**config.mk**
```make
export PLATFORM = asap7
export DESIGN_NAME = d_unit_flat
export DESIGN_NICKNAME = d
export VERILOG_FILES = /design/src/rtl/d_unit_pkg.sv /design/src/rtl/d_unit_if.sv /design/src/rtl/d_unit_grf_d.sv /design/src/rtl/d_unit.sv /design/src/flat_wrapper.sv
export SDC_FILE = /design/constraint.sdc
export NUM_CORES = 2
export LEC_CHECK = 0
export BUFFER_PORTS_ARGS = -buffer_cell BUFx4_ASAP7_75t_R
export CAP_MARGIN = 20
export CORE_MARGIN = 1
export CORE_UTILIZATION = 50
export CORNER = WC
export DETAILED_ROUTE_END_ITERATION = 7
export MAX_ROUTING_LAYER = M5
export PLACE_DENSITY_LB_ADDON = 0.2
export SYNTH_ARGS = -nofsm -noshare
export SYNTH_HDL_FRONTEND = slang
export SYNTH_SLANG_ARGS = --single-unit
```
**constraint.sdc**
```tcl
# times in ps, capacitances in fF
create_clock -name Clk -period 3160 [get_ports Clk]
set_input_delay 948 -clock Clk [delete_from_list [all_inputs] [get_ports Clk]]
set_output_delay 948 -clock Clk [all_outputs]
set_load 0.5 [all_outputs]
```
**src/rtl/d_unit_pkg.sv**
```systemverilog
// Shared decode-stage definitions: opcodes, PC source and forwarding codes,
// D/E register layout and the immediate extender.
package d_unit_pkg;

   localparam int unsigned XLEN = 32;

   localparam logic [5:0] OP_SPECIAL = 6'b000000;
   localparam logic [5:0] OP_J       = 6'b000010;
   localparam logic [5:0] OP_JAL     = 6'b000011;
   localparam logic [5:0] OP_BEQ     = 6'b000100;
   localparam logic [5:0] OP_BNE     = 6'b000101;
   localparam logic [5:0] OP_ANDI    = 6'b001100;
   localparam logic [5:0] OP_ORI     = 6'b001101;
   localparam logic [5:0] OP_LUI     = 6'b001111;
   localparam logic [5:0] FN_JR      = 6'b001000;

   typedef enum logic [1:0] {
      PC_ADD4 = 2'b00,
      PC_NPC  = 2'b01,
      PC_JR   = 2'b10
   } pc_src_e;

   typedef enum logic [1:0] {
      FWD_GRF = 2'b00,
      FWD_E   = 2'b01,
      FWD_M   = 2'b10
   } fwd_sel_e;

   typedef struct packed {
      logic [XLEN-1:0] ir;
      logic [XLEN-1:0] pc4;
      logic [XLEN-1:0] rs;
      logic [XLEN-1:0] rt;
      logic [XLEN-1:0] ext;
   } de_reg_t;

   // lui places imm in the upper half; logical immediates are zero-extended.
   function automatic logic [XLEN-1:0] ext_imm(input logic [5:0] op, input logic [15:0] imm);
      case (op)
         OP_LUI:          ext_imm = {imm, 16'h0000};
         OP_ORI, OP_ANDI: ext_imm = {16'h0000, imm};
         default:         ext_imm = {{16{imm[15]}}, imm};
      endcase
   endfunction

endpackage

```
**src/rtl/d_unit_if.sv**
```systemverilog
// Fetch/W-stage/hazard side bundle of the decode stage; the D/E register
// outputs ride on the same bundle.
interface d_unit_if;

   logic [31:0] IRD;
   logic [31:0] PC4D;
   logic        PauseD;
   logic        RegWriteW;
   logic [4:0]  WAddrW;
   logic [31:0] WDataW;
   logic [1:0]  FwdRSD;
   logic [1:0]  FwdRTD;
   logic [31:0] FwdDataE;
   logic [31:0] FwdDataM;
   logic [31:0] NPC;
   logic [1:0]  PCsrc;
   logic        Branch;
   logic [31:0] RS_D_OUT;
   logic [31:0] IRE;
   logic [31:0] PC4E;
   logic [31:0] RS_E;
   logic [31:0] RT_E;
   logic [31:0] EXT_E;

   modport master (
      output IRD, PC4D, PauseD, RegWriteW, WAddrW, WDataW,
             FwdRSD, FwdRTD, FwdDataE, FwdDataM,
      input  NPC, PCsrc, Branch, RS_D_OUT, IRE, PC4E, RS_E, RT_E, EXT_E
   );

   modport slave (
      input  IRD, PC4D, PauseD, RegWriteW, WAddrW, WDataW,
             FwdRSD, FwdRTD, FwdDataE, FwdDataM,
      output NPC, PCsrc, Branch, RS_D_OUT, IRE, PC4E, RS_E, RT_E, EXT_E
   );

endinterface

```
**src/rtl/d_unit_grf_d.sv**
```systemverilog
// General-purpose register file: two combinational read ports with
// write-through bypass, one synchronous write port, $0 fixed at zero.
module grf_d
   import d_unit_pkg::*;
#(
   parameter int unsigned RF_DEPTH = 32
) (
   input  logic            clk,
   input  logic            rst_n,
   input  logic            we,
   input  logic [4:0]      waddr,
   input  logic [XLEN-1:0] wdata,
   input  logic [4:0]      raddr1,
   input  logic [4:0]      raddr2,
   output logic [XLEN-1:0] rdata1,
   output logic [XLEN-1:0] rdata2
);

   logic [XLEN-1:0] regs_q [RF_DEPTH];
   logic [XLEN-1:0] regs_d [RF_DEPTH];
   logic            wr_en;

   assign wr_en = we && (waddr != 5'd0);

   always_comb begin
      regs_d = regs_q;
      if (wr_en) begin
         regs_d[waddr] = wdata;
      end
   end

   always_ff @(posedge clk) begin
      if (!rst_n) begin
         for (int unsigned i = 0; i < RF_DEPTH; i++) begin
            regs_q[i] <= '0;
         end
      end else begin
         regs_q <= regs_d;
      end
   end

   // A write landing this cycle is visible to a same-cycle read of that address.
   always_comb begin
      rdata1 = '0;
      rdata2 = '0;
      if (raddr1 != 5'd0) begin
         rdata1 = (wr_en && (waddr == raddr1)) ? wdata : regs_q[raddr1];
      end
      if (raddr2 != 5'd0) begin
         rdata2 = (wr_en && (waddr == raddr2)) ? wdata : regs_q[raddr2];
      end
   end

endmodule

```
**src/rtl/d_unit.sv**
```systemverilog
// Decode stage: GPR read with forwarding, immediate extension, branch/jump
// resolution and the D/E pipeline register with bubble insertion on stall.
module d_unit
   import d_unit_pkg::*;
#(
   parameter int unsigned RF_DEPTH  = 32,
   parameter logic [31:0] RESET_PC4 = 32'h0000_0000
) (
   input  logic     Clk,
   input  logic     Reset,
   d_unit_if.slave  bus
);

   logic [5:0]      op;
   logic [5:0]      funct;
   logic [4:0]      rs_addr;
   logic [4:0]      rt_addr;
   logic [15:0]     imm;
   logic [XLEN-1:0] grf_rs;
   logic [XLEN-1:0] grf_rt;
   logic [XLEN-1:0] rs_val;
   logic [XLEN-1:0] rt_val;
   logic [XLEN-1:0] ext_val;
   logic [XLEN-1:0] npc;
   logic            branch;
   pc_src_e         pc_src;
   de_reg_t         de_d;
   de_reg_t         de_q;

   assign op      = bus.IRD[31:26];
   assign funct   = bus.IRD[5:0];
   assign rs_addr = bus.IRD[25:21];
   assign rt_addr = bus.IRD[20:16];
   assign imm     = bus.IRD[15:0];

   grf_d #(
      .RF_DEPTH (RF_DEPTH)
   ) u_grf (
      .clk    (Clk),
      .rst_n  (Reset),
      .we     (bus.RegWriteW),
      .waddr  (bus.WAddrW),
      .wdata  (bus.WDataW),
      .raddr1 (rs_addr),
      .raddr2 (rt_addr),
      .rdata1 (grf_rs),
      .rdata2 (grf_rt)
   );

   // Unused select code 11 falls back to the register file.
   always_comb begin
      case (bus.FwdRSD)
         FWD_E:   rs_val = bus.FwdDataE;
         FWD_M:   rs_val = bus.FwdDataM;
         default: rs_val = grf_rs;
      endcase
      case (bus.FwdRTD)
         FWD_E:   rt_val = bus.FwdDataE;
         FWD_M:   rt_val = bus.FwdDataM;
         default: rt_val = grf_rt;
      endcase
   end

   assign ext_val = ext_imm(op, imm);

   always_comb begin
      branch = 1'b0;
      pc_src = PC_ADD4;
      npc    = bus.PC4D;
      case (op)
         OP_BEQ, OP_BNE: begin
            branch = (op == OP_BEQ) ? (rs_val == rt_val) : (rs_val != rt_val);
            pc_src = branch ? PC_NPC : PC_ADD4;
            npc    = bus.PC4D + {{14{imm[15]}}, imm, 2'b00};
         end
         OP_J, OP_JAL: begin
            pc_src = PC_NPC;
            npc    = {bus.PC4D[31:28], bus.IRD[25:0], 2'b00};
         end
         OP_SPECIAL: begin
            if (funct == FN_JR) begin
               pc_src = PC_JR;
            end
         end
         default: ;
      endcase
   end

   assign bus.NPC      = npc;
   assign bus.PCsrc    = pc_src;
   assign bus.Branch   = branch;
   assign bus.RS_D_OUT = rs_val;

   always_comb begin
      de_d = '{ir: bus.IRD, pc4: bus.PC4D, rs: rs_val, rt: rt_val, ext: ext_val};
      if (bus.PauseD) begin
         de_d = '{ir: '0, pc4: RESET_PC4, rs: '0, rt: '0, ext: '0};
      end
   end

   always_ff @(posedge Clk) begin
      if (!Reset) begin
         de_q <= '{ir: '0, pc4: RESET_PC4, rs: '0, rt: '0, ext: '0};
      end else begin
         de_q <= de_d;
      end
   end

   assign bus.IRE   = de_q.ir;
   assign bus.PC4E  = de_q.pc4;
   assign bus.RS_E  = de_q.rs;
   assign bus.RT_E  = de_q.rt;
   assign bus.EXT_E = de_q.ext;

endmodule

```
**src/flat_wrapper.sv**
```systemverilog
// flat-port wrapper written by rule: the top's interface ports become plain ports
module d_unit_flat import d_unit_pkg::*;
#(
   parameter int unsigned RF_DEPTH  = 32,
   parameter logic [31:0] RESET_PC4 = 32'h0000_0000
)
  (Clk, Reset, bus_IRD, bus_PC4D, bus_PauseD, bus_RegWriteW, bus_WAddrW, bus_WDataW, bus_FwdRSD, bus_FwdRTD, bus_FwdDataE, bus_FwdDataM, bus_NPC, bus_PCsrc, bus_Branch, bus_RS_D_OUT, bus_IRE, bus_PC4E, bus_RS_E, bus_RT_E, bus_EXT_E);
  d_unit_if bus_i ();
  input  logic Clk;
  input  logic Reset;
  input wire logic [$bits(bus_i.IRD)-1:0] bus_IRD;
  input wire logic [$bits(bus_i.PC4D)-1:0] bus_PC4D;
  input wire logic [$bits(bus_i.PauseD)-1:0] bus_PauseD;
  input wire logic [$bits(bus_i.RegWriteW)-1:0] bus_RegWriteW;
  input wire logic [$bits(bus_i.WAddrW)-1:0] bus_WAddrW;
  input wire logic [$bits(bus_i.WDataW)-1:0] bus_WDataW;
  input wire logic [$bits(bus_i.FwdRSD)-1:0] bus_FwdRSD;
  input wire logic [$bits(bus_i.FwdRTD)-1:0] bus_FwdRTD;
  input wire logic [$bits(bus_i.FwdDataE)-1:0] bus_FwdDataE;
  input wire logic [$bits(bus_i.FwdDataM)-1:0] bus_FwdDataM;
  output wire logic [$bits(bus_i.NPC)-1:0] bus_NPC;
  output wire logic [$bits(bus_i.PCsrc)-1:0] bus_PCsrc;
  output wire logic [$bits(bus_i.Branch)-1:0] bus_Branch;
  output wire logic [$bits(bus_i.RS_D_OUT)-1:0] bus_RS_D_OUT;
  output wire logic [$bits(bus_i.IRE)-1:0] bus_IRE;
  output wire logic [$bits(bus_i.PC4E)-1:0] bus_PC4E;
  output wire logic [$bits(bus_i.RS_E)-1:0] bus_RS_E;
  output wire logic [$bits(bus_i.RT_E)-1:0] bus_RT_E;
  output wire logic [$bits(bus_i.EXT_E)-1:0] bus_EXT_E;
  assign bus_i.IRD = bus_IRD;
  assign bus_i.PC4D = bus_PC4D;
  assign bus_i.PauseD = bus_PauseD;
  assign bus_i.RegWriteW = bus_RegWriteW;
  assign bus_i.WAddrW = bus_WAddrW;
  assign bus_i.WDataW = bus_WDataW;
  assign bus_i.FwdRSD = bus_FwdRSD;
  assign bus_i.FwdRTD = bus_FwdRTD;
  assign bus_i.FwdDataE = bus_FwdDataE;
  assign bus_i.FwdDataM = bus_FwdDataM;
  assign bus_NPC = bus_i.NPC;
  assign bus_PCsrc = bus_i.PCsrc;
  assign bus_Branch = bus_i.Branch;
  assign bus_RS_D_OUT = bus_i.RS_D_OUT;
  assign bus_IRE = bus_i.IRE;
  assign bus_PC4E = bus_i.PC4E;
  assign bus_RS_E = bus_i.RS_E;
  assign bus_RT_E = bus_i.RT_E;
  assign bus_EXT_E = bus_i.EXT_E;
  d_unit #(.RF_DEPTH(RF_DEPTH), .RESET_PC4(RESET_PC4)) u_core (.Clk(Clk), .Reset(Reset), .bus(bus_i));
endmodule
```
# Word-level counts from Yosys, hierarchy flattened
# Cells that the tools add are included.
# word_totals
regBits	1184
input_bits	173
output_inout_bits	227
elab_cells	96
# classes
add_sub_neg	1
magnitude_cmp	4
n_eq_ne	16
mux	22
bitwise	4
n_reduce_logical	12
# op_table
operator	count
$bwmux W1024	1
$bmux W32 S5	2
$mux W32	9
$pmux W32 S2	4
$demux W32 S5	1
$add A32 B32 Y32	1
$eq A32 B32 Y1	1
$ne A32 B32 Y1	1
$eq A6 B4 Y1 const B	4
$ge A6 B6 Y1 const B	3
$not A5 Y6	3
$reduce_bool A5 Y1	3
$eq A6 B2 Y1 const B	2
$eq A6 B3 Y1 const B	2
$eq A5 B5 Y1	2
$reduce_or A2 Y1	4
$logic_not A6 Y1	1
$lt A6 B1 Y1 const B	1
$pmux W2 S3	1
$eq A2 B1 Y1 const B	2
$eq A2 B2 Y1 const B	2
$logic_and A1 B1 Y1	4
$mux W1	3
$mux W2	1
$not A1 Y1	1

# Longest topological paths before layout
# depth
depth_word	11
depth_mapped	16
ltp_nobuf	15

# By module
# From an unflattened synthesis, not the netlist that was laid out.
# unflattened
cells_unflattened	9544
area_unflattened_um2	1095.818
# modules_own_cells
mod	instances	cells_each	area_each_um2	seq_area_each_um2
grf_d	1	8105	936.678	289.267
d_unit	1	1439	159.141	46.656

# Worst setup path before layout
# Ideal clock, no wire load.
# synth_timing
path_type	input -> output
startpoint	input port bus_PC4D[2]
endpoint	output port bus_NPC[27]
t_arrival_ps	1623.9
t_required_ps	2212.0
setup_slack_ps	588.1
path_stages	15
n_path_buf	0
path_cell_list	AND2x2 FAx1 INVx1 FAx1 INVx1 AO21x1 AO221x1 AO221x1 AND3x1 AO21x1 AO221x1 OR4x1 OA211x2 OA21x2 OR2x2
# synth_via
elab_chain_len	2
# synth_rtl
element	line_no	rtl
start: declaration	flat_wrapper.sv:12	input wire logic [$bits(bus_i.PC4D)-1:0] bus_PC4D;
$add A32 B32 Y32	d_unit.sv:74	npc = bus.PC4D + {{14{imm[15]}}, imm, 2'b00};
$pmux W32 S2	d_unit.sv:70	case (op)
end: declaration	flat_wrapper.sv:21	output wire logic [$bits(bus_i.NPC)-1:0] bus_NPC;
# No other way between the ends.

# Final worst setup path
# layout_timing
startpoint	input port bus_IRD[21]
endpoint	output port bus_PCsrc[0]
# layout_via
elab_chain_len	11
elab_cells_between_ends	15
cone_classes	eq/ne: 3; mux: 9; bitwise: 1; reduce/logical: 2
# layout_rtl
element	line_no	rtl
start: declaration	flat_wrapper.sv:11	input wire logic [$bits(bus_i.IRD)-1:0] bus_IRD;
$not A5 Y6 (implied by the code)	d_unit_grf_d.sv:47	rdata1 = (wr_en && (waddr == raddr1)) ? wdata : regs_q[raddr1];
$bmux W32 S5	d_unit_grf_d.sv:47	
$mux W32 (implied by the code) (2 in series)	d_unit_grf_d.sv:47	
$mux W32	d_unit_grf_d.sv:47	
$mux W32 (*)	d_unit_grf_d.sv:46	if (raddr1 != 5'd0) begin
$pmux W32 S2 (*)	d_unit.sv:52	case (bus.FwdRSD)
$ne A32 B32 Y1 / $eq A32 B32 Y1 (equally long branches)	d_unit.sv:72	branch = (op == OP_BEQ) ? (rs_val == rt_val) : (rs_val != rt_val);
$mux W1 (*)	d_unit.sv:72	
$mux W1 (*)	d_unit.sv:73	pc_src = branch ? PC_NPC : PC_ADD4;
$pmux W2 S3 (*)	d_unit.sv:70	
end: declaration	flat_wrapper.sv:22	output wire logic [$bits(bus_i.PCsrc)-1:0] bus_PCsrc;
# Mark *: on every way between the ends. The rest lies on a longest branch, timed or not. The select of a mux whose other input is x is not followed.

==> reports/qor.tcl <==
set qor(run_status) {finished, final reports clean}
set qor(largest_fanout_on_the_critical_path) 98
set qor(postRouteAntennaNets) 0
set qor(finish.net_count) 8090
set qor(worst_ep_arrival_time_ps) 1944
set qor(crit_path_top_delay_cell) {BUFx6f_ASAP7_75t_R}
set qor(power.share.combinational_pct) 17.8
set qor(most_frequent_cells_in_the_layout) {OA211x2_ASAP7_75t_R, NAND2x1_ASAP7_75t_R, DFFHQNx1_ASAP7_75t_R}
set qor(gr-usage-m3_pct) 32.1
set qor(ir_worst_vdd_mv) 0.462
set qor(grtUsagem2_pct) 41.4
set qor(power_frac_seq_pct) 41.7
set qor(die_h_um) 48.3
set qor(max_freq_mhz) 346
set qor(place.port_buffers) 399
set qor(power-per-cell-area_nw_per_um2) 825
set qor(drc) 0
set qor(detail_route.vias_per_cell) 10.0
set qor(die_w_um) 48.3
set qor(setup_viol) 0
set qor(placementRows) 171
set qor(die_ar_um2) 2340
set qor(timing.max_cap.violations) 0
set qor(share_clk_of_total_power_pct) 40.5
set qor(grt.total_usage_pct) 21.5
set qor(num_vias) 84200
set qor(post_synthesis_cell_type_with_the_largest_combined_area) {DFFHQNx1_ASAP7_75t_R}
set qor(cts_tree) {built}
set qor(ctsHtreeMaxLevel) 3
set qor(cp_data_required_time_ps) 2212
set qor(grt_most_used_layer) {M2}
set qor(cts_buffers) 71
set qor(grt_pass1_vias) 67300
set qor(ys.warnings.count) 1
set qor(grt_max_degree) 108
set qor(timing.setup.tns_ps) 0
set qor(power.switching_fraction_pct) 24.8
set qor(area_growth_pct) -3.66
set qor(synth_top_cells_by_area) {DFFHQNx1_ASAP7_75t_R, OA211x2_ASAP7_75t_R, NAND2x1_ASAP7_75t_R}
set qor(period_share_pct) 91.5
set qor(detailedRoute.firstIterationViolations) 3074
set qor(io_pins) 400
set qor(yosysSeqAreaShare_pct) 31.3
set qor(grt_first_pass_wirelength_um) 46500
set qor(post_synth_top_flop) {DFFHQNx1_ASAP7_75t_R}
set qor(count_of_fill_cells_added_during_filler_insertion) 10600
set qor(critPathKind) {in -> out}
set qor(power_leakage_nw) 13800
set qor(final_layout_size_suffix_gt1_share_pct) 38.6
set qor(floorplan.core_area_um2) 2140
set qor(timing.max_slew.rel_slack_pct) 4.35
set qor(grt_use_m4_pct) 5.31
set qor(synthesis.nets) 9447
set qor(drt-wirelength-per-cell_um) 4.05
set qor(clk_pin_slew_ps) 19
set qor(timing_hold_violations_final) 0
set qor(routabilityCongestion) 0.671
set qor(cts.sinks) 1152
set qor(cts-root-buf) {BUFx16f_ASAP7_75t_R}
set qor(antenna_cells_inserted) 0
set qor(setup_clock_skew_after_layout_ps) 14.2
set qor(worstSetupEndpointType) {output pin}
set qor(clock_latency_ps) 137
set qor(timing_max_transition_violations_final) 0
set qor(rsz_0062_raised_after_global_routing) {false}
set qor(post-route-min-period_ps) 2892
set qor(floorplan.initialDensity_pct) 50.3
set qor(netlist_instances) 9272
set qor(dpl.hpwl_um) 20200
set qor(max_slew.worst_pin.slew_ps) 306
set qor(totalWireLength_um) 34000
set qor(firstDrtPassIters) 5
set qor(cp_cell_sequence) {BUFx12 -> BUFx6f -> BUFx6f -> NAND2x1 -> OA211x2 -> OR3x1 -> AO33x2 -> OR4x1 -> OA21x2 -> XOR2x2 -> AND4x1 -> AND4x1 -> AO21x2 -> NAND3x1 -> BUFx4}
set qor(switch_pwr_mw) 0.211
set qor(internal-power_mw) 0.628
set qor(slowest_delay_ps) 133
set qor(netlist_area_um2) 1070
set qor(synth.ff_latch_count) 1152
set qor(yosysUniqueCellTypes) 41
set qor(postCtsSetupBuffers) 0
set qor(async_flop_share_pct) 0
set qor(grt_remaining_overflow) 0
set qor(synth_top_area_share_pct) 31.3
set qor(syn-mean-instance-area_um2) 0.116
set qor(post_cts_resize_count) 0
set qor(hold_class) {reg -> reg}
set qor(final_common_cell) {OA211x2_ASAP7_75t_R}
set qor(fin_total_pwr_mw) 0.853
set qor(cts_hold_buf) 0
set qor(max-clock-path-buffers) 3
set qor(critical_path.startpoint_type) {input port}
[critical path, delay by kind of cell]
| family | cells | cell delay (ps) |
|---|---|---|
| AND/OR/NAND/NOR | 6 | 268 |
| AO/OA/AOI/OAI | 4 | 215 |
| XOR/XNOR | 1 | 54 |
| buffers and inverters | 4 | 336 |
[routing by layer]
layer  share of wire (%)  routed length (um)
M2                    36               12300
M3                    46               15500
M4                    17                5620
M5                   1.8                 603
M6                     0                   0
M7                     0                   0
[power groups by stage]
stage | logic (mW) | clock network, mW | registers [mW]
after floorplan | 0.123 | 0 | 0.367
after CTS | 0.148 | 0.345 | 0.356
after detailed placement | 0.147 | 0 | 0.367
after global routing | 0.155 | 0.355 | 0.356
after global placement | 0.147 | 0 | 0.367
final | 0.152 | 0.346 | 0.356
[logic make-up after synthesis]
| kind of cell | synth area share (%) |
|---|---|
| fa+ha+maj | 0.185 |
| buf+inv | 16.9 |
| simple gates | 20.7 |
| xor+xnor | 0.911 |
| flops | 31.3 |
| compound gates | 30.0 |
[layout make-up]
type / count / area [um2] / share of cell area (%)
clock buffers: 112 / 38.3 / 3.70
clock inverters: 15 / 2.17 / 0.210
inverters: 725 / 32.0 / 3.09
multi-input cells: 5403 / 556 / 53.7
flip-flops and latches: 1152 / 336 / 32.5
well taps: 428 / 12.5 / 1.21
repair buffers: 562 / 57.8 / 5.58
[Yosys cell counts, types with 4 or more instances]
library cell and number:
OA31x2_ASAP7_75t_R 9, AND4x1_ASAP7_75t_R 17, AO222x2_ASAP7_75t_R 6, DFFHQNx1_ASAP7_75t_R 1152, OA21x2_ASAP7_75t_R 121, OR2x2_ASAP7_75t_R 34
OR4x1_ASAP7_75t_R 59, MAJx2_ASAP7_75t_R 12, NAND2x1_ASAP7_75t_R 1599, INVx1_ASAP7_75t_R 722, AOI21x1_ASAP7_75t_R 8, AO22x1_ASAP7_75t_R 67
OR5x1_ASAP7_75t_R 8, AO221x1_ASAP7_75t_R 76, BUFx2_ASAP7_75t_R 1885, AOI22x1_ASAP7_75t_R 4, BUFx3_ASAP7_75t_R 54, AND5x1_ASAP7_75t_R 8
OAI21x1_ASAP7_75t_R 48, BUFx6f_ASAP7_75t_R 29, XNOR2x2_ASAP7_75t_R 41, OR3x1_ASAP7_75t_R 470, NOR2x1_ASAP7_75t_R 82, BUFx12f_ASAP7_75t_R 7
XOR2x2_ASAP7_75t_R 20, BUFx4f_ASAP7_75t_R 17, AND2x2_ASAP7_75t_R 109, NAND3x1_ASAP7_75t_R 5, AND3x1_ASAP7_75t_R 121, AO21x1_ASAP7_75t_R 437
OA211x2_ASAP7_75t_R 1909, AO32x1_ASAP7_75t_R 11, AO33x2_ASAP7_75t_R 109
[sequential cells by signal (all words and copies together) (netlist names)]
register	flops
u_core.bus.RT_E	32
u_core.bus.IRE	32
u_core.bus.RS_E	32
u_core.bus.EXT_E	32
u_core.u_grf.regs_q	992
u_core.bus.PC4E	32
[final timing paths]
| path | slack (ps) | endpoint | from | depth (start not counted) |
|---|---|---|---|---|
| min | 125 | u_core.u_grf.regs_q[757]$_SDFFE_PN0P_ | u_core.u_grf.regs_q[757]$_SDFFE_PN0P_ | 2 |
| max | 268 | bus_PCsrc[0] | bus_IRD[21] | 15 |
| max reg2reg | 2674 | u_core.bus.RS_E[19]$_SDFF_PP0_ | u_core.u_grf.regs_q[467]$_SDFFE_PN0P_ | 7 |
| min reg2reg | 125 | u_core.u_grf.regs_q[757]$_SDFFE_PN0P_ | u_core.u_grf.regs_q[757]$_SDFFE_PN0P_ | 2 |
[through the flow]
stage	setup WS, ps	util (%)	instances	hold slack (ps)	area, um2
2_1_floorplan	588	-	9272	149	1070
5_1_grt	261	48.4	8397	126	1030
4_1_cts	326	48.4	8395	125	1030
3_3_place_gp	342	46.5	8268	124	994
3_5_place_dp	327	46.5	8268	123	994
6_report	268	48.4	8397	125	1030
Power figures use the tool's default switching activity.
